<file path="src/rtl/flit_pkg.sv">
`default_nettype none
// ============================================================================
// Module      : flit_pkg
// Description : Shared definitions for the flit operand injector: default
//               parameter values, FSM state encoding, pattern-state encoding
//               and a constant function that builds the four test patterns
//               for any operand width N.
// Ports       : none (package)
// Revision    : 1.0 - initial release
// ============================================================================
package flit_pkg;

  // Default parameter values of the injector.
  localparam int c_def_n       = 26;
  localparam int c_def_payload = 20;
  localparam int c_def_gap     = 7;
  localparam int c_def_num_pkt = 10;

  // Widest operand the pattern builder supports; pattern vectors are built
  // at this width and sliced down to 2*N by the user.
  localparam int c_max_n = 256;

  // Injector control states.
  typedef enum logic [1:0] {
    ST_IDLE = 2'd0,
    ST_SEND = 2'd1,
    ST_GAP  = 2'd2,
    ST_DONE = 2'd3
  } state_e;

  // Pattern states of the flit generator.
  typedef enum logic [1:0] {
    PAT_P0 = 2'd0,  // all zeros
    PAT_P1 = 2'd1,  // upper N bits ones, lower N bits zeros
    PAT_P2 = 2'd2,  // all ones
    PAT_P3 = 2'd3   // lower N bits ones, upper N bits zeros
  } pat_e;

  // Builds the 2*n-bit flit for pattern p, zero-extended to 2*c_max_n bits.
  function automatic logic [2*c_max_n-1:0] pat_flit(input int n, input pat_e p);
    logic [2*c_max_n-1:0] r;
    r = '0;
    for (int i = 0; i < 2*c_max_n; i++) begin
      if (i < 2*n) begin
        case (p)
          PAT_P0:  r[i] = 1'b0;
          PAT_P1:  r[i] = (i >= n);
          PAT_P2:  r[i] = 1'b1;
          PAT_P3:  r[i] = (i < n);
          default: r[i] = 1'b0;
        endcase
      end
    end
    return r;
  endfunction

endpackage
`default_nettype wire

</file>
<file path="src/rtl/flit_pattern_gen.sv">
`default_nettype none
// ============================================================================
// Module      : flit_pattern_gen
// Description : Pattern successor function P0 -> P1 -> P2 -> P3 -> P0.
//               Purely combinational.
// Ports       : i_pat      - current pattern state (pat_e encoding)
//               o_pat_next - successor pattern state (pat_e encoding)
// Revision    : 1.0 - initial release
// ============================================================================
module flit_pattern_gen
  import flit_pkg::*;
(
  input  logic [1:0] i_pat,
  output logic [1:0] o_pat_next
);

  always_comb begin
    o_pat_next = PAT_P0;
    case (pat_e'(i_pat))
      PAT_P0:  o_pat_next = PAT_P1;
      PAT_P1:  o_pat_next = PAT_P2;
      PAT_P2:  o_pat_next = PAT_P3;
      PAT_P3:  o_pat_next = PAT_P0;
      default: o_pat_next = PAT_P0;
    endcase
  end

endmodule
`default_nettype wire

</file>
<file path="src/rtl/flit_operand_injector.sv">
`default_nettype none
// ============================================================================
// Module      : flit_operand_injector
// Description : Generates runs of NUM_PKT packets of PAYLOAD flits each,
//               separated by GAP idle cycles, cycling through four operand
//               patterns to exercise a downstream adder. Valid/ready
//               handshake on the output side.
// Ports       : clk       - clock, rising edge
//               rst_n     - synchronous active-low reset
//               start     - one-cycle run request, honoured only in IDLE
//               out_ready - downstream accept
//               out_valid - op_a/op_b carry a flit
//               op_a      - flit bits [N-1:0]
//               op_b      - flit bits [2N-1:N]
//               sop/eop   - first/last flit of a packet (qualified by valid)
//               pkt_cnt   - packets completed in the current run
//               busy      - not IDLE
//               done      - one-cycle pulse at run completion
// Revision    : 1.0 - initial release
// ============================================================================
module flit_operand_injector
  import flit_pkg::*;
#(
  parameter int N       = c_def_n,
  parameter int PAYLOAD = c_def_payload,
  parameter int GAP     = c_def_gap,
  parameter int NUM_PKT = c_def_num_pkt
) (
  input  logic          clk,
  input  logic          rst_n,
  input  logic          start,
  input  logic          out_ready,
  output logic          out_valid,
  output logic [N-1:0]  op_a,
  output logic [N-1:0]  op_b,
  output logic          sop,
  output logic          eop,
  output logic [15:0]   pkt_cnt,
  output logic          busy,
  output logic          done
);

  localparam int c_fw = 2 * N;

  // Pattern constants sliced to the flit width.
  localparam logic [2*c_max_n-1:0] c_full_p0 = pat_flit(N, PAT_P0);
  localparam logic [2*c_max_n-1:0] c_full_p1 = pat_flit(N, PAT_P1);
  localparam logic [2*c_max_n-1:0] c_full_p2 = pat_flit(N, PAT_P2);
  localparam logic [2*c_max_n-1:0] c_full_p3 = pat_flit(N, PAT_P3);
  localparam logic [c_fw-1:0]      c_flit_p0 = c_full_p0[c_fw-1:0];
  localparam logic [c_fw-1:0]      c_flit_p1 = c_full_p1[c_fw-1:0];
  localparam logic [c_fw-1:0]      c_flit_p2 = c_full_p2[c_fw-1:0];
  localparam logic [c_fw-1:0]      c_flit_p3 = c_full_p3[c_fw-1:0];

  localparam logic [15:0] c_last_idx = 16'(PAYLOAD - 1);
  localparam logic [15:0] c_num_pkt  = 16'(NUM_PKT);
  // The gap counter counts down to zero, so it loads GAP-1.
  localparam logic [7:0]  c_gap_load = (GAP > 0) ? 8'(GAP - 1) : 8'd0;

  state_e            state_q, state_d;
  pat_e              pat_q, pat_d;
  logic [15:0]       flit_idx_q, flit_idx_d;
  logic [15:0]       pkt_cnt_q, pkt_cnt_d;
  logic [7:0]        gap_cnt_q, gap_cnt_d;
  logic [c_fw-1:0]   flit_q, flit_d;

  logic [1:0]        w_pres_pat_raw;
  logic [1:0]        w_load_pat_raw;
  pat_e              w_pres_pat;
  pat_e              w_load_pat;
  logic              w_consume;
  logic              w_last_flit;
  logic              w_last_pkt;
  logic              w_present_new;

  function automatic logic [c_fw-1:0] flit_of(input pat_e p);
    logic [c_fw-1:0] f;
    f = c_flit_p0;
    case (p)
      PAT_P0:  f = c_flit_p0;
      PAT_P1:  f = c_flit_p1;
      PAT_P2:  f = c_flit_p2;
      PAT_P3:  f = c_flit_p3;
      default: f = c_flit_p0;
    endcase
    return f;
  endfunction

  // pat_q is the pattern of the last consumed flit (P0 at packet start);
  // the flit on the bus is always its successor.
  flit_pattern_gen u_pat_pres (
    .i_pat      (pat_q),
    .o_pat_next (w_pres_pat_raw)
  );

  // Successor of the next-cycle pattern state: the flit to present next.
  flit_pattern_gen u_pat_load (
    .i_pat      (pat_d),
    .o_pat_next (w_load_pat_raw)
  );

  assign w_pres_pat  = pat_e'(w_pres_pat_raw);
  assign w_load_pat  = pat_e'(w_load_pat_raw);
  assign w_consume   = (state_q == ST_SEND) && out_ready;
  assign w_last_flit = (flit_idx_q == c_last_idx);
  assign w_last_pkt  = ((pkt_cnt_q + 16'd1) == c_num_pkt);

  // Next-state and counter logic.
  always_comb begin
    state_d    = state_q;
    pat_d      = pat_q;
    flit_idx_d = flit_idx_q;
    pkt_cnt_d  = pkt_cnt_q;
    gap_cnt_d  = gap_cnt_q;

    case (state_q)
      ST_IDLE: begin
        if (start) begin
          state_d    = ST_SEND;
          pat_d      = PAT_P0;
          flit_idx_d = 16'd0;
          pkt_cnt_d  = 16'd0;
          gap_cnt_d  = 8'd0;
        end
      end

      ST_SEND: begin
        if (w_consume) begin
          if (w_last_flit) begin
            pkt_cnt_d  = pkt_cnt_q + 16'd1;
            flit_idx_d = 16'd0;
            pat_d      = PAT_P0;
            if (w_last_pkt) begin
              state_d = ST_DONE;
            end else if (GAP > 0) begin
              state_d   = ST_GAP;
              gap_cnt_d = c_gap_load;
            end else begin
              state_d = ST_SEND;
            end
          end else begin
            flit_idx_d = flit_idx_q + 16'd1;
            pat_d      = w_pres_pat;
          end
        end
      end

      ST_GAP: begin
        if (gap_cnt_q == 8'd0) begin
          state_d = ST_SEND;
        end else begin
          gap_cnt_d = gap_cnt_q - 8'd1;
        end
      end

      ST_DONE: begin
        state_d = ST_IDLE;
      end

      default: begin
        state_d = ST_IDLE;
      end
    endcase
  end

  // The operand register only changes when a new flit will be on the bus
  // next cycle; otherwise it keeps the last consumed (or stalled) flit so
  // the adder inputs do not toggle.
  always_comb begin
    flit_d        = flit_q;
    w_present_new = (state_d == ST_SEND) && ((state_q != ST_SEND) || w_consume);
    if (w_present_new) begin
      flit_d = flit_of(w_load_pat);
    end
  end

  always_ff @(posedge clk) begin
    if (!rst_n) begin
      state_q    <= ST_IDLE;
      pat_q      <= PAT_P0;
      flit_idx_q <= 16'd0;
      pkt_cnt_q  <= 16'd0;
      gap_cnt_q  <= 8'd0;
      flit_q     <= '0;
    end else begin
      state_q    <= state_d;
      pat_q      <= pat_d;
      flit_idx_q <= flit_idx_d;
      pkt_cnt_q  <= pkt_cnt_d;
      gap_cnt_q  <= gap_cnt_d;
      flit_q     <= flit_d;
    end
  end

  assign out_valid = (state_q == ST_SEND);
  assign sop       = out_valid && (flit_idx_q == 16'd0);
  assign eop       = out_valid && w_last_flit;
  assign busy      = (state_q != ST_IDLE);
  assign done      = (state_q == ST_DONE);
  assign pkt_cnt   = pkt_cnt_q;
  assign op_a      = flit_q[N-1:0];
  assign op_b      = flit_q[c_fw-1:N];

endmodule
`default_nettype wire

</file>
<file path="config.mk">
export PLATFORM = ihp-sg13g2
export DESIGN_NAME = flit_operand_injector
export DESIGN_NICKNAME = d
export VERILOG_FILES = /design/src/rtl/flit_pkg.sv /design/src/rtl/flit_pattern_gen.sv /design/src/rtl/flit_operand_injector.sv
export SDC_FILE = /design/constraint.sdc
export NUM_CORES = 1
export LEC_CHECK = 0
export ABC_AREA = 0
export BUFFER_PORTS_ARGS = -buffer_cell sg13g2_buf_2
export CAP_MARGIN = 15
export CORE_UTILIZATION = 50
export CTS_BUF_LIST = sg13g2_buf_8
export DETAILED_ROUTE_END_ITERATION = 8
export PLACE_DENSITY = 0.75
export SETUP_SLACK_MARGIN = 0.15
export SLEW_MARGIN = 20
export SYNTH_ARGS = -nofsm -noshare
export SYNTH_HDL_FRONTEND = slang
export SYNTH_SLANG_ARGS = --single-unit
</file>
<file path="constraint.sdc">
create_clock -name clk -period 2.2 [get_ports clk]
set_input_delay 0 -clock clk [delete_from_list [all_inputs] [get_ports clk]]
set_output_delay 0 -clock clk [all_outputs]
set_load 0.02 [all_outputs]
</file>
<file path="ihp-sg13g2_excerpts/config.mk">
# Some lines of ihp-sg13g2/config.mk
# A value set with ?= is a default, which the design's own settings replace.
export DONT_USE_CELLS += \
sg13g2_lgcp_1 \
sg13g2_sighold \
sg13g2_slgcp_1 \
sg13g2_dfrbp_2
export CORE_MARGIN ?= 17.5
export PLACE_DENSITY ?= 0.65
export MIN_ROUTING_LAYER    ?= Metal2
export MAX_ROUTING_LAYER    ?= Metal5
</file>
<file path="ihp-sg13g2_excerpts/tech.lef">
# Some lines of ihp-sg13g2/lef/sg13g2_tech.lef
LAYER Metal2
  TYPE ROUTING ;
  DIRECTION VERTICAL ;
  PITCH 0.48 ;
  WIDTH 0.20 ;
END Metal2
LAYER Metal3
  TYPE ROUTING ;
  DIRECTION HORIZONTAL ;
  PITCH 0.42 ;
  WIDTH 0.20 ;
END Metal3
LAYER Metal4
  TYPE ROUTING ;
  DIRECTION VERTICAL ;
  PITCH 0.48 ;
  WIDTH 0.20 ;
END Metal4
LAYER Metal5
  TYPE ROUTING ;
  DIRECTION HORIZONTAL ;
  PITCH 0.42 ;
  WIDTH 0.20 ;
END Metal5
# Some lines of ihp-sg13g2/lef/sg13g2_stdcell.lef
SITE CoreSite
  CLASS CORE ;
  SIZE 0.48 BY 3.78 ;
END CoreSite
</file>
<file path="ihp-sg13g2_excerpts/setRC.tcl">
# Some lines of ihp-sg13g2/setRC.tcl
# kohm/um and pF/um, for estimates until the routed wires are extracted.
set_layer_rc -layer Metal2 -resistance 2.53519E-03 -capacitance 1.69121E-04
set_layer_rc -layer Metal3 -resistance 1.54329E-03 -capacitance 1.82832E-04
set_layer_rc -layer Metal4 -resistance 6.31424E-04 -capacitance 1.66454E-04
set_layer_rc -layer Metal5 -resistance 6.84051E-04 -capacitance 8.57431E-05
set_wire_rc -signal -resistance 2.07259E-03 -capacitance 1.73072E-04
set_wire_rc -clock -resistance 2.48603E-03 -capacitance 1.44812E-04
</file>
<file path="ihp-sg13g2_excerpts/cells.lib">
/* Parts of the Liberty data used for synthesis and timing (excerpt, values as in the source). It
   holds, for a selection of cell families, the type with the most total area after synthesis of the
   first run. It also covers part of the worst setup path after layout of the first run. Delay
   tables are given for some arcs of that path, cut to the rows and columns near its slews and
   loads. Of an arc's conditions, only those that set its delay on the path are kept. Other cells,
   attributes and tables are omitted. */
/* ihp-sg13g2/lib/sg13g2_stdcell_typ_1p20V_25C.lib */
library (sg13g2_stdcell_typ_1p20V_25C) {
  delay_model : table_lookup;
  capacitive_load_unit (1,pf);
  leakage_power_unit : "1pW";
  time_unit : "1ns";
  voltage_unit : "1V";
  input_threshold_pct_fall : 50;
  input_threshold_pct_rise : 50;
  nom_temperature : 25;
  nom_voltage : 1.2;
  output_threshold_pct_fall : 50;
  output_threshold_pct_rise : 50;
  slew_lower_threshold_pct_fall : 20;
  slew_lower_threshold_pct_rise : 20;
  slew_upper_threshold_pct_fall : 80;
  slew_upper_threshold_pct_rise : 80;
  operating_conditions (sg13g2_stdcell_typ_1p20V_25C) {
    process : 1;
    temperature : 25;
    voltage : 1.2;
  }
  lu_table_template (TIMING_DELAY_7x7ds1) {
    variable_1 : input_net_transition;
    variable_2 : total_output_net_capacitance;
  }
  cell (sg13g2_a21o_1) {
    area : 12.7008;
    pin (X) {
      direction : "output";
      function : "((A1*A2)+B1)";
      timing () {
        related_pin : "A2";
        timing_sense : positive_unate;
        timing_type : combinational;
        when : "!B1";
        cell_rise (TIMING_DELAY_7x7ds1) {
          index_1 ("0.0186, 0.0966");
          index_2 ("0.001, 0.0234");
          values ( \
            "0.0846909, 0.155278", \
            "0.117911, 0.188922" \
          );
        }
      }
    }
    pin (A1) {
      direction : "input";
      capacitance : 0.00271758;
    }
    pin (A2) {
      direction : "input";
      capacitance : 0.00280734;
    }
    pin (B1) {
      direction : "input";
      capacitance : 0.00263163;
    }
  }
  cell (sg13g2_a21oi_1) {
    area : 9.072;
    cell_leakage_power : 114.477;
    pin (Y) {
      direction : "output";
      function : "!((A1*A2)+B1)";
    }
    pin (A1) {
      direction : "input";
      capacitance : 0.00301392;
    }
    pin (A2) {
      direction : "input";
      capacitance : 0.00304949;
    }
    pin (B1) {
      direction : "input";
      capacitance : 0.00287829;
    }
  }
  cell (sg13g2_buf_1) {
    area : 7.2576;
    cell_leakage_power : 110.317;
    pin (X) {
      direction : "output";
      function : "A";
    }
    pin (A) {
      direction : "input";
      capacitance : 0.00226339;
    }
  }
  cell (sg13g2_buf_2) {
    area : 9.072;
    pin (X) {
      direction : "output";
      function : "A";
      timing () {
        related_pin : "A";
        timing_sense : positive_unate;
        timing_type : combinational;
        cell_rise (TIMING_DELAY_7x7ds1) {
          index_1 ("0.0966, 0.174, 0.3294, 0.6408");
          index_2 ("0.001, 0.0468, 0.078");
          values ( \
            "0.0935084, 0.164723, 0.20844", \
            "0.117733, 0.190429, 0.234213", \
            "0.152792, 0.229717, 0.272788", \
            "0.200937, 0.287749, 0.330368" \
          );
        }
      }
    }
    pin (A) {
      direction : "input";
      capacitance : 0.00261926;
    }
  }
  cell (sg13g2_dfrbpq_1) {
    area : 48.9888;
    cell_leakage_power : 510.516;
    pin (Q) {
      direction : "output";
      function : "IQ";
      timing () {
        related_pin : "CLK";
        timing_sense : non_unate;
        timing_type : rising_edge;
        cell_fall (TIMING_DELAY_7x7ds1) {
          index_1 ("0.0186, 0.0966");
          index_2 ("0.0234, 0.039");
          values ( \
            "0.209118, 0.243731", \
            "0.246853, 0.281603" \
          );
        }
      }
    }
    pin (CLK) {
      direction : "input";
      capacitance : 0.00276968;
    }
    pin (D) {
      direction : "input";
      capacitance : 0.00141962;
    }
    pin (RESET_B) {
      direction : "input";
      capacitance : 0.00508666;
    }
    ff (IQ,IQN) {
      clear : "RESET_B'";
      clocked_on : "CLK";
      next_state : "D";
    }
  }
  cell (sg13g2_nor2_1) {
    area : 7.2576;
    cell_leakage_power : 82.9235;
    pin (Y) {
      direction : "output";
      function : "!(A+B)";
    }
    pin (A) {
      direction : "input";
      capacitance : 0.00304068;
    }
    pin (B) {
      direction : "input";
      capacitance : 0.00291906;
    }
  }
  cell (sg13g2_nor3_2) {
    area : 16.3296;
    pin (Y) {
      direction : "output";
      function : "!(A+B+C)";
      timing () {
        related_pin : "B";
        timing_sense : negative_unate;
        timing_type : combinational;
        cell_rise (TIMING_DELAY_7x7ds1) {
          index_1 ("0.174, 0.3294");
          index_2 ("0.001, 0.0468");
          values ( \
            "0.103805, 0.324675", \
            "0.121817, 0.374676" \
          );
        }
      }
    }
    pin (A) {
      direction : "input";
      capacitance : 0.00575969;
    }
    pin (B) {
      direction : "input";
      capacitance : 0.0057518;
    }
    pin (C) {
      direction : "input";
      capacitance : 0.00557185;
    }
  }
}
</file>
* Word level (Yosys, flattened, before mapping)
Cells that the tools add are included.
** Word-level totals
- Flip-flop bits (word level) :: 96
- Input port bits :: 4
- Output and inout bits :: 73
- Logic and storage cells :: 73
** Operators by class
- $add $sub $neg :: 3
- Equality and inequality tests :: 21
- Multiplexer cells :: 26
- Reductions and logical operators :: 17
** Operators by type and width (count)
- one-hot mux 52 bit (4 select lines) :: 1
- 2-to-1 mux 16 bit :: 5
- one-hot mux 16 bit (2 select lines) :: 2
- 2-to-1 mux 8 bit :: 5
- adder 16 x 1 -> 16 bit, second input constant :: 2
- one-hot mux 2 bit (4 select lines) :: 3
- one-hot mux 8 bit (3 select lines) :: 1
- equality test 16 x 4 -> 1 bit, second input constant :: 1
- equality test 16 x 5 -> 1 bit, second input constant :: 1
- equality test 2 bit, second input constant :: 8
- logical NOT 16 bit :: 1
- 2-to-1 mux 2 bit :: 7
- equality test 2 x 1 -> 1 bit, second input constant :: 5
- logical NOT 2 bit :: 4
- logical NOT 8 bit :: 1
- subtractor 8 x 1 -> 8 bit, second input constant :: 1
- inequality test 2 x 1 -> 1 bit, second input constant :: 3
- inequality test 2 bit, second input constant :: 3
- AND reduction 6 bit :: 1
- logical AND 1 bit :: 4
- one-hot mux 2 bit (2 select lines) :: 1
- AND reduction 4 bit :: 1
- nonzero test 2 bit :: 2
- AND reduction 3 bit :: 1
- 3 further kinds :: 3

* Longest topological paths before layout
Gate-level depths: netlist of the first run.
- Word-level depth :: 9
- Gate-level depth with buffers :: 8
- Depth with buffers taken out :: 7

* Cells and area by module
A second synthesis of the first run with hierarchy kept.
** Unflattened totals
- Cells, all modules :: 363
- Area total of the unflattened synthesis :: 5145.4 um^2
** By module, submodules not included
- flit_operand_injector :: instances 1, cells an instance 359, area each 5105.5 um^2, seq. area each 2253.5 um^2
- flit_pattern_gen :: instances 2, cells an instance 2, area each 20.0 um^2, seq. area each 0.0 um^2

* Worst setup path after synthesis of the first run
OpenSTA, ideal clock, no wires.
- Path type :: register to register
- Start :: reg pkt_cnt_q[2] (netlist: pkt_cnt[2])
- End :: reg flit_q[50]
- Setup time :: 0.118 ns
- Arrival time :: 1.413 ns
- Required time :: 2.082 ns
- Slack :: 0.669 ns
- Cell stages (with the launch flop) :: 7
- Path buffers :: 0
- Period minus slack after synthesis :: 1.531 ns
- Path through :: dfrbpq_1 nand4_1 nor4_2 a22oi_1 o21ai_1 o21ai_1 mux2_1
** On the way
- Longest elaborated chain between the ends :: 8
** RTL lines
- start: declaration :: line flit_operand_injector.sv:63 : logic [15:0] pkt_cnt_q, pkt_cnt_d;
- start signal: assignment :: line flit_operand_injector.sv:189 : pkt_cnt_q <= pkt_cnt_d;
- adder 16 x 1 -> 16 bit :: line flit_operand_injector.sv:106 : assign w_last_pkt = ((pkt_cnt_q + 16'd1) == c_num_pkt);
- equality test 16 x 4 -> 1 bit :: line flit_operand_injector.sv:106
- 2-to-1 mux 1 bit :: line flit_operand_injector.sv:133 : if (w_last_pkt) begin
- 2-to-1 mux 2 bit :: line flit_operand_injector.sv:129 : if (w_last_flit) begin
- 2-to-1 mux 2 bit :: line flit_operand_injector.sv:128 : if (w_consume) begin
- one-hot mux 2 bit (4 select lines) :: line flit_operand_injector.sv:116 : case (state_q)
- equality test 2 x 1 -> 1 bit :: line flit_operand_injector.sv:171 : w_present_new = (state_d == ST_SEND) && ((state_q != ST_SEND) || w_consume);
- logical AND 1 bit :: line flit_operand_injector.sv:171
- end signal: assignment :: line flit_operand_injector.sv:191 : flit_q <= flit_d;
- end: declaration :: line flit_operand_injector.sv:65 : logic [c_fw-1:0] flit_q, flit_d;
Every way passes these cells.
A chain may end at the register's enable or synchronous reset.

* Worst setup path after layout of the first run
- Start :: reg flit_idx_q[3]
- End :: reg pkt_cnt_q[7] (netlist: pkt_cnt[7])
** On the way
- Longest elaborated chain between the ends :: 3
** RTL lines
- start: declaration :: line flit_operand_injector.sv:62 : logic [15:0] flit_idx_q, flit_idx_d;
- start signal: assignment :: line flit_operand_injector.sv:188 : flit_idx_q <= flit_idx_d;
- equality test 16 x 5 -> 1 bit :: line flit_operand_injector.sv:105 : assign w_last_flit = (flit_idx_q == c_last_idx);
- inequality test 2 x 1 -> 1 bit (no source line)
- AND reduction 4 bit (no source line)
Every way passes these cells.

* Cells and area after synthesis of the first run, for the excerpt's cell types
** Cells by type
- dfrbpq_1 :: count 46, area 2253.5 um^2
- buf_1 :: count 62, area 450.0 um^2
- a21oi_1 :: count 37, area 335.7 um^2
- nor2_1 :: count 39, area 283.0 um^2
- a21o_1 :: count 8, area 101.6 um^2
- nor3_2 :: count 1, area 16.3 um^2
- buf_2 :: count 1, area 9.1 um^2
- types not in the excerpt (25) :: count 197, area 1926.4 um^2
- all cells :: count 391, area 5375.6 um^2

* Worst setup path after layout of the first run, arc by arc
Extracted parasitics: loads include the wires, and delays are computed at the effective capacitance, not at the whole load.
** Start of the path
- Path type :: register to register
- Launch clock arrival :: 0.1736 ns
** Arcs
- dfrbpq_1 :: pins CLK->Q, edges rise->fall, wire delay to the input 0.0000 ns, slew at the input 0.0286 ns, output load 0.0266 pF, arc delay 0.2210 ns, output arrival 0.3945 ns
- nor4_1 :: pins A->Y, edges fall->rise, wire delay to the input 0.0003 ns, slew at the input 0.0873 ns, output load 0.0099 pF, arc delay 0.2442 ns, output arrival 0.6391 ns
- nand4_1 :: pins B->Y, edges rise->fall, wire delay to the input 0.0001 ns, slew at the input 0.2202 ns, output load 0.0160 pF, arc delay 0.2603 ns, output arrival 0.8995 ns
- nor3_2 :: pins B->Y, edges fall->rise, wire delay to the input 0.0004 ns, slew at the input 0.2202 ns, output load 0.0332 pF, arc delay 0.2708 ns, output arrival 1.1706 ns
- buf_2 :: pins A->X, edges rise->rise, wire delay to the input 0.0005 ns, slew at the input 0.2491 ns, output load 0.0326 pF, arc delay 0.1860 ns, output arrival 1.3571 ns
- buf_1 :: pins A->X, edges rise->rise, wire delay to the input 0.0003 ns, slew at the input 0.0806 ns, output load 0.0201 pF, arc delay 0.1323 ns, output arrival 1.4897 ns
- a21o_1 :: pins A2->X, edges rise->rise, wire delay to the input 0.0000 ns, slew at the input 0.0896 ns, output load 0.0041 pF, arc delay 0.1247 ns, output arrival 1.6145 ns
- a21oi_1 :: pins A2->Y, edges rise->fall, wire delay to the input 0.0000 ns, slew at the input 0.0354 ns, output load 0.0044 pF, arc delay 0.0644 ns, output arrival 1.6789 ns
- nor2_1 :: pins B->Y, edges fall->rise, wire delay to the input 0.0000 ns, slew at the input 0.0598 ns, output load 0.0019 pF, arc delay 0.0528 ns, output arrival 1.7318 ns
** End of the path
- Arrival time :: 1.7318 ns
- Required time :: 2.2543 ns
- Slack :: 0.5226 ns

==> impl_metrics.py, run 1 <==
metrics = {
    "critical_path": {
        "path_class": "reg -> reg",
        "path_buf_inv": 2,
        "rr_endpoint": "pkt_cnt[7]$_SDFFE_PN0P_",
        "cpMaxStageDelayCell": "nor3_2",
        "reg2reg_slack_ps": 520,
        "startpoint_type": "flop",
        "worstPathRequired_ps": 2250,
        "worstPathCellList": "nor4_1, nand4_1, nor3_2, buf_2, buf_1, a21o_1, a21oi_1, nor2_1",
        "rr_worst_depth": 8,
        "endpoint_kind": "flop",
        "arrival_ps": 1730,
        "rr_startpoint": "flit_idx_q[3]$_SDFFE_PN0P_",
        "slowest_delay_ps": 270,
        "path_delay_family": "simple AND/OR/NAND/NOR gates",
        "critPathMaxFanout": 8,
    },
    "global_route": {
        "grt_pass1_vias": 2736,
        "grt.total_usage": 0.07562,
        "grt_overflow": 0,
        "antenna_found_initial": 0,
        "grt_pass1_wl_um": 16870,
        "grt_max_degree": 9,
    },
    "yosys": {
        "yosysSeqAreaShare": 0.4192,
        "synthesis.area_um2": 5376,
        "yosys_warnings": 1,
        "synthesis.area_per_instance_um2": 13.75,
        "ys_types": 32,
        "synthMostInstantiatedCell": "buf_1",
        "ys.flop_type": "dfrbpq_1",
        "synth_top_area_share": 0.4192,
        "synth_top_cells_by_area": "dfrbpq_1 42%, buf_1 8.4%, a21oi_1 6.2%, nor2_1 5.3%, o21ai_1 4.9%",
        "synth_area_leader_cell": "dfrbpq_1",
        "yosys-top-cells-count": "62 x buf_1, 46 x dfrbpq_1, 39 x nor2_1",
        "synthCells": 391,
        "ys_seq_elements": 46,
    },
    "status": {
        "outcome": "finished clean",
    },
    "clock_tree": {
        "post-cts-setup-buffers": 0,
        "cts_resized": 0,
        "clock_latency_ps": 170,
        "holdBufCountCts": 0,
        "root_buffer": "buf_8",
        "clockBufferDepth": 2,
        "numCtsBuffers": 9,
        "htree_levels": 3,
        "clkSlewWorstSetupHoldPaths_ps": 30,
        "cts_tree": "done",
        "cts_sinks": 46,
    },
    "floorplan": {
        "row_count": 27,
        "die_x_um": 138.7,
        "taps": 0,
        "start_util": 0.5104,
        "core-area_um2": 10530,
        "fp.dieH_um": 138.7,
        "die_area_um2": 19230,
        "io_pins": 77,
    },
    "routing": {
        "drtIter0Drc": 186,
        "wirelength_um": 10600,
        "routed_via_density": 5.817,
        "vias": 2798,
        "wl_per_cell_um": 22.04,
        "route.detailed.drc": 0,
        "drt-pass1-iter-count": 4,
        "ant_nets": 0,
    },
    "timing": {
        "grt_setup_unrepaired": "no",
        "finalWorstSetupSlack_ps": 522.6,
        "slew_headroom": 0.8426,
        "fin_crit_ps": 1677,
        "setup_viol": 0,
        "drv_fanout": 0,
        "skew_ps": 2.961,
        "fin_crit_sh": 0.7625,
        "timing.final.hold_violations": 0,
        "final-max-slew-violation-count": 0,
        "fin_tns_setup_ps": 0,
        "tightest_slew_ps": 394.8,
        "max_freq_mhz": 596.2,
    },
    "hold_path": {
        "whs_endpoint": "gap_cnt_q[2]$_SDFFE_PN0P_",
        "hold_class": "in -> reg",
        "holdPathStages": 3,
        "min_from": "rst_n",
    },
    "pwr": {
        "total_leakage_power_nw": 287.9,
        "p_per_area_nw_per_um2": 300.1,
        "peakVddDrop_uv": 2688,
    },
    "finish": {
        "design_area_um2": 6310,
        "final_layout_size_suffix_gt1_frac": 0.1871,
        "area_growth_pct": 17.38,
        "fillCellCount": 603,
        "antenna_cells": 0,
        "finalNetCount": 485,
    },
    "place": {
        "dp_hpwl_um": 8373,
        "port_buffers": 76,
        "place_ws_ps": 561.4,
        "gp_congestion": 0.5631,
        "post_dp_cell_area_um2": 6087,
    },
    "flow_run": {
        "cap_violations": 0,
    },
}
## layout make-up
type / instances / area (um^2) / area share
Clock buffer: 9 / 212.3 / 0.03364
Clock inverter: 2 / 10.89 / 0.001725
Tie cell: 46 / 333.8 / 0.05290
Timing Repair Buffer: 97 / 843.7 / 0.1337
Multi-Input combinational cell: 260 / 2540 / 0.4025
Inverter: 21 / 116.1 / 0.01840
Sequential cell: 46 / 2253 / 0.3571
## flip-flops by register name (all words and copies together), names as in the netlist
register / cells
pat_q: 2
gap_cnt_q: 8
pkt_cnt: 16
state_q: 2
flit_q: 2
flit_idx_q: 16
## how the worst max path moves through the flow
| stage | cells past startpoint | startpoint | to |
|---|---|---|---|
| 3_3_place_gp | 7 | flit_idx_q[3]$_SDFFE_PN0P_ | pkt_cnt[13]$_SDFFE_PN0P_ |
| 2_1_floorplan | 6 | pkt_cnt[2]$_SDFFE_PN0P_ | flit_q[50]$_SDFFE_PN0P_ |
| 6_report | 8 | flit_idx_q[3]$_SDFFE_PN0P_ | pkt_cnt[7]$_SDFFE_PN0P_ |
| 5_1_grt | 8 | flit_idx_q[3]$_SDFFE_PN0P_ | pkt_cnt[9]$_SDFFE_PN0P_ |
| 3_5_place_dp | 8 | flit_idx_q[3]$_SDFFE_PN0P_ | pkt_cnt[7]$_SDFFE_PN0P_ |
| 4_1_cts | 7 | flit_idx_q[3]$_SDFFE_PN0P_ | pkt_cnt[13]$_SDFFE_PN0P_ |
## cells by family (layout without fill, tap and decap cells)
| group | count (synthesis) | after routing | share of synthesized area |
|---|---|---|---|
| AND/OR/NAND/NOR | 158 | 158 | 0.2720 |
| AO/OA/AOI/OAI | 89 | 89 | 0.1626 |
| buffers and inverters | 84 | 129 | 0.1070 |
| flip-flops | 46 | 46 | 0.4192 |
| XOR/XNOR | 9 | 9 | 0.02430 |
| multiplexers | 4 | 4 | 0.01350 |
| other | 1 | 46 | 0.001350 |
## metrics by stage
stage                     hold WS [ps]  power, mW    util  std cells
after floorplan                  193.7      1.323       -        436
after global placement           265.3      1.384  0.5780        470
after detailed placement         260.9      1.387  0.5780        470
after CTS                        77.15      1.905  0.5991        481
after global routing             94.53      1.959  0.5991        481
final                            85.82      1.894  0.5991        481
## power by group
| part | switching, mW | internal, mW | total (mW) |
|---|---|---|---|
| combinational | 0.151 | 0.0760 | 0.227 |
| clock | 0.212 | 0.303 | 0.515 |
| sequential | 0.00760 | 1.14 | 1.15 |
## placed cells by master (no fill, tap or decap), types with 4 or more instances in the layout
cell type / count
buf_8: 9
and3_1: 5
or2_1: 5
nor2_1: 39
a22oi_1: 12
xor2_1: 5
nor2b_1: 5
tiehi: 46
dfrbpq_1: 46
nand2_1: 20
and2_1: 14
nand3_1: 10
and4_1: 5
inv_1: 22
nand4_1: 15
xnor2_1: 4
nor3_1: 14
buf_1: 20
a21o_1: 8
nor4_1: 8
o21ai_1: 29
buf_2: 77
a21oi_1: 37
mux2_1: 4
nand2b_1: 8
## worst reg2reg max path, delay by kind of cell (launching register included)
kind | cells | stage delay, ps
and+or+nand+nor | 4 | 820
buffers and inverters | 2 | 320
DFF | 1 | 220
AOI/OAI and AO/OA | 2 | 180
## per-layer routing
metal,GRT usage,up-vias,wire [um]
Metal3,0.1294,91,5277
Metal4,0,0,328
Metal5,0,-,0
Metal1,-,1487,-
Metal2,0.1787,1220,4996
Note: power is estimated with default switching activity, not from simulation.
==> run 2: changes to the inputs <==
- ABC_AREA: 0 -> 1
- PLACE_DENSITY: 0.75 -> 0.79
- clock period: 2.2 -> 1.5 ns (I/O delays scaled with it)
==> run 2 against run 1 <==
  * The flow now finishes with violations (negative setup slack)
  * Sequential share of layout area down 4.7 points
  * Final cell count is 24% higher
  * Hold slack lost 53 ps
  * Combinational power up 110%
  * Register-to-register slack got worse by 990 ps
  * Routed wire length is 16% higher
  * Clock power rose by 51%
  * Cell area up 16%
  * Critical path depth up 13
  * Clock skew is 0.82 ps higher
  * Fmax is 15% lower
==> impl_metrics.py, run 2 <==
metrics = {
    "status": {
        "outcome": "complete, but fails checks",
        "violations": "negative setup slack",
    },
    "floorplan": {
        "die_area_um2": 18540,
        "start_util": 0.5165,
        "core-area_um2": 9907,
        "fp.dieH_um": 136.2,
        "io_pins": 77,
        "taps": 0,
        "die_x_um": 136.2,
        "row_count": 26,
    },
    "critical_path": {
        "critPathMaxFanout": 2,
        "worstPathRequired_ps": 1550,
        "rr_endpoint": "pkt_cnt[7]$_SDFFE_PN0P_",
        "arrival_ps": 2020,
        "reg2reg_slack_ps": -470,
        "endpoint_kind": "flop",
        "slowest_delay_ps": 190,
        "path_class": "reg -> reg",
        "worstSetupEndpoint": "pkt_cnt[7]$_SDFFE_PN0P_",
        "worstPathCellList": "nand2_2, nor3_2, nand4_1, buf_1, buf_2, xnor2_1, buf_1, buf_1, buf_1, buf_1, buf_1, buf_1, buf_1, buf_1, buf_1, buf_1, buf_1, buf_1, inv_2, a22oi_1, nor2_1",
        "setup.worst_path.start": "pkt_cnt[0]$_SDFFE_PN0P_",
        "cpMaxStageDelayCell": "dfrbpq_2",
        "path_buf_inv": 15,
        "startpoint_type": "flop",
        "critPathMostFrequentCell": "buf_1",
        "rr_worst_depth": 21,
        "path_delay_family": "buffers and inverters",
        "worstSetupPathDepth": 21,
        "rr_startpoint": "pkt_cnt[0]$_SDFFE_PN0P_",
    },
    "finish": {
        "layout_common_cells": "103 x buf_1, 92 x buf_2, 46 x tiehi, 43 x inv_1, 36 x nand2_1",
        "antenna_cells": 0,
        "final_common_cell": "buf_1",
        "utilization": 0.7407,
        "area_growth_pct": 43.40,
        "final_layout_size_suffix_gt1_frac": 0.3116,
        "finalNetCount": 596,
        "layoutNonFillerInstCount": 597,
    },
    "place": {
        "gp_congestion": 0.4629,
        "dp_hpwl_um": 8336,
        "dp.cells": 533,
        "port_buffers": 76,
    },
    "clock_tree": {
        "cts_sinks": 46,
        "clkSlewWorstSetupHoldPaths_ps": 30,
        "root_buffer": "buf_8",
        "numCtsBuffers": 9,
        "cts_tree": "done",
        "clock_latency_ps": 170,
        "htree_levels": 3,
        "clockBufferDepth": 2,
    },
    "timing": {
        "skew_ps": 3.776,
        "finalWorstSetupSlack_ps": -470.8,
        "timing.final.hold_violations": 0,
        "fin_crit_ps": 1971,
        "tightest_slew_ps": 267.5,
        "fin_crit_sh": 1.314,
        "final-max-slew-violation-count": 0,
        "max_freq_mhz": 507.4,
        "grt_setup_unrepaired": "yes",
        "slew_headroom": 0.8933,
        "fin_tns_setup_ps": -4507,
        "hold_slack_ps": 32.95,
        "drv_fanout": 0,
        "setup_viol": 15,
    },
    "yosys": {
        "synth_area_leader_cell": "dfrbpq_1",
        "yosysSeqAreaShare": 0.4404,
        "synthMostInstantiatedCell": "buf_1",
        "yosys-top-cells-count": "55 x buf_1, 54 x nand2_1, 46 x dfrbpq_1",
        "synth_top_cells_by_area": "dfrbpq_1 44%, buf_1 7.8%, nand2_1 7.7%, a21oi_1 6.2%, nor2_1 5.8%",
        "yosys_warnings": 1,
        "synth_top_area_share": 0.4404,
        "ys.flop_type": "dfrbpq_1",
        "ys_seq_elements": 46,
        "synthesis.area_um2": 5117,
        "synthesis.area_per_instance_um2": 13.19,
        "synthCells": 388,
        "ys_types": 28,
    },
    "global_route": {
        "antenna_found_initial": 0,
        "grt_pass1_vias": 2939,
        "grt.total_usage": 0.08262,
        "grt_overflow": 0,
        "grt_max_degree": 9,
        "grt_pass1_wl_um": 17570,
    },
    "pwr": {
        "p_per_area_nw_per_um2": 402.5,
        "total_leakage_power_nw": 212.3,
        "peakVddDrop_uv": 7568,
        "power_mw": 2.953,
    },
    "routing": {
        "drt-pass1-iter-count": 4,
        "routed_via_density": 5.357,
        "vias": 3198,
        "wl_per_cell_um": 20.69,
        "drtIter0Drc": 223,
        "wirelength_um": 12350,
        "route.detailed.drc": 0,
        "ant_nets": 0,
    },
    "flow_run": {
        "cap_violations": 0,
    },
    "hold_path": {
        "hold_class": "in -> reg",
    },
}
==> run 2: cell count changes after synthesis, sizes merged, moves of 7 or more <==
cell | previous run | this run
inv | 21 | 44
nand2 | 21 | 55
and2 | 14 | 5
o21ai | 29 | 15
nand4 | 15 | 7
a21o | 8 | 0
a22oi | 12 | 5
==> run 2: per-layer routing <==
metal / global-route usage / routed length (um)
Metal5: 0 / 0
Metal4: 0.003310 / 717
Metal2: 0.2169 / 6548
Metal3: 0.1218 / 5082
==> run 2: final cells by class <==
cell class	instances	area, um^2
clock inverter	7	38.10
fill	436	2569
sequential	46	2273
multi-input combinational	240	2419
clock buffer	9	212.3
timing repair buffer	205	1800
inverter	44	261.3
tie	46	333.8
==> run 2: timing repair <==
item	in CTS	in global routing
hold buffers	0	0
setup buffers	26	22
resized for setup	49	41
pin swaps	17	15
hold endpoints to repair	0	0
endpoints found under the setup margin	28	44
==> run 2: logic make-up (layout without fill, tap and decap cells) <==
logic type / after synthesis / count (layout) / share of synthesized area
flip-flops: 46 / 46 / 0.4404
other: 1 / 46 / 0.001418
buffers and inverters: 101 / 265 / 0.1351
AO/OA/AOI/OAI: 60 / 60 / 0.1134
AND/OR/NAND/NOR: 168 / 168 / 0.2755
XOR/XNOR: 12 / 12 / 0.03404
==> run 2: worst min-delay path by stage <==
stage	startpoint	endpoint	slack, ps	cells past startpoint
after global routing	rst_n	flit_idx_q[0]$_SDFFE_PN0P_	30	3
final	rst_n	flit_idx_q[0]$_SDFFE_PN0P_	30	3
after global placement	rst_n	flit_idx_q[0]$_SDFFE_PN0P_	190	3
after detailed placement	rst_n	flit_idx_q[0]$_SDFFE_PN0P_	200	3
after CTS	rst_n	flit_idx_q[0]$_SDFFE_PN0P_	9	3
after floorplan	out_ready	pkt_cnt[0]$_SDFFE_PN0P_	130	2
==> run 2: through the flow <==
step                setup WS (ps)  area, um^2
floorplan                  -219.8        5479
global placement           -218.1        6320
detailed placement         -311.3        6320
CTS                        -255.2        6989
global route               -581.1        7337
finish                     -470.8        7337
==> run 2: power by group <==
group          internal [mW]  switching, mW  total (mW)
clock network          0.455          0.322       0.777
registers               1.68        0.00887        1.69
logic                  0.180          0.306       0.486
total                   2.32          0.637        2.95
==> run 2: worst register-to-register path: cells and delay by family (launching register included) <==
kind                      cells  stage delay [ps]
buffers and inverters        15             1090
and+or+nand+nor               4              410
DFF                           1              190
AOI/OAI and AO/OA             1               90
xor gates and xnor gates      1               80
==> run 3: changes to the inputs <==
- CORE_MARGIN: default -> 24
- PLACE_DENSITY: 0.79 -> 0.76
- clock period: 1.5 -> 2 ns (I/O delays scaled with it)
==> run 3 against run 2 <==
  * Sequential share of layout area up 5.5 points
  * Setup slack improved by 660 ps
  * Die area is 20% higher
  * Critical path depth fell by 5
  * Fmax is 8.9% higher
  * Cell area decreased by 16%
  * Total power decreased by 28%
  * Largest power group unchanged
  * First-iteration DRC count fell by 26%
  * Via count shrank 20%
  * Clock-buffer cell count is the same
  * The flow now finishes without violations
  * Clock power is 28% lower
  * Combinational power fell by 37%
==> impl_metrics.py, run 3 (same netlist as run 2, synthesis figures left out) <==
metrics = {
    "pwr": {
        "total_leakage_power_nw": 261.9,
        "power_mw": 2.130,
        "cell_internal_pwr_mw": 1.689,
        "peakVddDrop_uv": 5126,
        "pwr-share-seq": 0.595,
        "sw_frac_of_total": 0.2069,
        "p_sw_uw": 440.7,
        "combinationalPowerShare": 0.143,
        "p_clk_frac": 0.262,
        "p_per_area_nw_per_um2": 343.8,
    },
    "floorplan": {
        "die_area_um2": 22250,
        "row_count": 26,
        "die_x_um": 149.2,
        "start_util": 0.5165,
        "io_pins": 77,
        "taps": 0,
        "fp.dieH_um": 149.2,
        "core-area_um2": 9907,
    },
    "place": {
        "gp_congestion": 0.6271,
        "port_buffers": 76,
        "dp.cells": 471,
        "dp_hpwl_um": 8292,
    },
    "routing": {
        "wirelength_um": 10410,
        "route.detailed.drc": 0,
        "drt-pass1-iter-count": 4,
        "routed_via_density": 5.230,
        "vias": 2573,
        "ant_nets": 0,
        "wl_per_cell_um": 21.15,
        "drtIter0Drc": 165,
    },
    "clock_tree": {
        "cts_tree": "done",
        "htree_levels": 3,
        "clockBufferDepth": 2,
        "numCtsBuffers": 9,
        "clock_latency_ps": 170,
        "clkSlewWorstSetupHoldPaths_ps": 30,
        "root_buffer": "buf_8",
        "cts_sinks": 46,
    },
    "timing": {
        "final-max-slew-violation-count": 0,
        "grt_setup_unrepaired": "yes",
        "slew_headroom": 0.8811,
        "fin_crit_sh": 0.9046,
        "max_freq_mhz": 552.8,
        "setup_viol": 0,
        "drv_fanout": 0,
        "fin_crit_ps": 1809,
        "tightest_slew_ps": 298.1,
        "skew_ps": 2.976,
        "timing.final.hold_violations": 0,
    },
    "finish": {
        "layout_common_cells": "78 x buf_2, 49 x nand2_1, 46 x tiehi, 44 x inv_1, 43 x dfrbpq_1",
        "fillCellCount": 535,
        "final_common_cell": "buf_2",
        "final_layout_size_suffix_gt1_frac": 0.2256,
        "antenna_cells": 0,
        "layoutNonFillerInstCount": 492,
        "area_growth_pct": 21.10,
        "finalNetCount": 496,
    },
    "critical_path": {
        "reg2reg_slack_ps": 190,
        "setup.worst_path.start": "pkt_cnt[0]$_SDFFE_PN0P_",
        "rr_startpoint": "pkt_cnt[0]$_SDFFE_PN0P_",
        "critPathMaxFanout": 7,
        "startpoint_type": "flop",
        "rr_endpoint": "gap_cnt_q[3]$_SDFFE_PN0P_",
        "worstSetupEndpoint": "gap_cnt_q[3]$_SDFFE_PN0P_",
        "path_class": "reg -> reg",
        "worstPathRequired_ps": 2050,
        "arrival_ps": 1850,
        "endpoint_kind": "flop",
        "rr_worst_depth": 16,
    },
    "global_route": {
        "grt.total_usage": 0.06381,
        "antenna_found_initial": 0,
        "grt_pass1_wl_um": 15970,
        "grt_max_degree": 9,
        "grt_overflow": 0,
        "grt_pass1_vias": 2567,
    },
    "hold_path": {
        "hold_class": "in -> reg",
    },
    "status": {
        "outcome": "finished clean",
    },
    "flow_run": {
        "cap_violations": 0,
    },
}
-- run 3: cell count changes in the layout (fill, tap and decap cells not counted), moves of 10 or more --
cell     change
nand2_2     -13
nand2_1     +13
buf_2       -14
a21oi_1     +10
a21oi_2     -10
buf_1       -76
-- run 3: power groups by stage --
stage / clock network [mW] / logic (mW) / registers (mW)
3_3_place_gp: 0 / 0.297 / 1.28
6_report: 0.558 / 0.305 / 1.27
5_1_grt: 0.611 / 0.329 / 1.27
2_1_floorplan: 0 / 0.205 / 1.29
4_1_cts: 0.579 / 0.302 / 1.27
3_5_place_dp: 0 / 0.301 / 1.28
-- run 3: layer usage --
metal | GRT usage | share of wire | vias to the layer above | wire [um]
Metal1 | - | - | 1408 | -
Metal2 | 0.1571 | 0.51 | 1118 | 5272
Metal3 | 0.1025 | 0.47 | 47 | 4849
Metal4 | 0.001676 | 0.027 | 0 | 286
Metal5 | 0 | 0 | - | 0
-- run 3: metrics by stage --
step           instance area [um^2]  worst slack [ps]  hold slack [ps]  setup TNS, ps    util
2_1_floorplan                  5443             250.5            134.2              0       -
3_3_place_gp                   5824             180.7            223.0              0  0.5879
3_5_place_dp                   5824             84.48            228.4              0  0.5879
4_1_cts                        6076             152.7            35.48              0  0.6134
5_1_grt                        6196            -13.20            51.82         -24.62  0.6255
6_report                       6196             190.9            42.05              0  0.6255
-- run 3: worst min path at each step --
stage / from / to / slack [ps] / depth (start not counted)
floorplan: out_ready / pkt_cnt[0]$_SDFFE_PN0P_ / 130 / 2
global placement: rst_n / pkt_cnt[0]$_SDFFE_PN0P_ / 220 / 3
detailed placement: rst_n / pkt_cnt[0]$_SDFFE_PN0P_ / 230 / 3
CTS: rst_n / pkt_cnt[0]$_SDFFE_PN0P_ / 40 / 3
global route: rst_n / pkt_cnt[0]$_SDFFE_PN0P_ / 50 / 3
finish: rst_n / pkt_cnt[0]$_SDFFE_PN0P_ / 40 / 3
-- run 3: final cells by class --
type | instances | area [um^2] | share of cell area
tie | 46 | 333.8 | 0.05388
inverter | 44 | 246.8 | 0.03982
sequential | 46 | 2259 | 0.3646
multi-input combinational | 240 | 2230 | 0.3599
timing repair buffer | 105 | 903.6 | 0.1458
clock inverter | 2 | 10.89 | 0.001757
clock buffer | 9 | 212.3 | 0.03426
-- run 3: repair_timing --
item                       CTS  global route
resized for setup            3            17
hold buffers                 0             0
pin swaps                    5            12
setup buffers                3             7
setup endpoints to repair    9            12
cloned                       0             0
-- run 3: worst max-delay path, stage by stage, from the launching register on --
cell      delay (ps)
dfrbpq_2         200
nand2_2           70
nor3_2           110
nand4_1          160
nor3_2           130
nand4_1          180
nor2_2           130
buf_1            100
nand3_1           60
nand2_1           60
nand2_1           50
nand3_1           70
nand2_1           70
nor2b_2          120
inv_4             80
nand2_1           50
a21oi_1           60
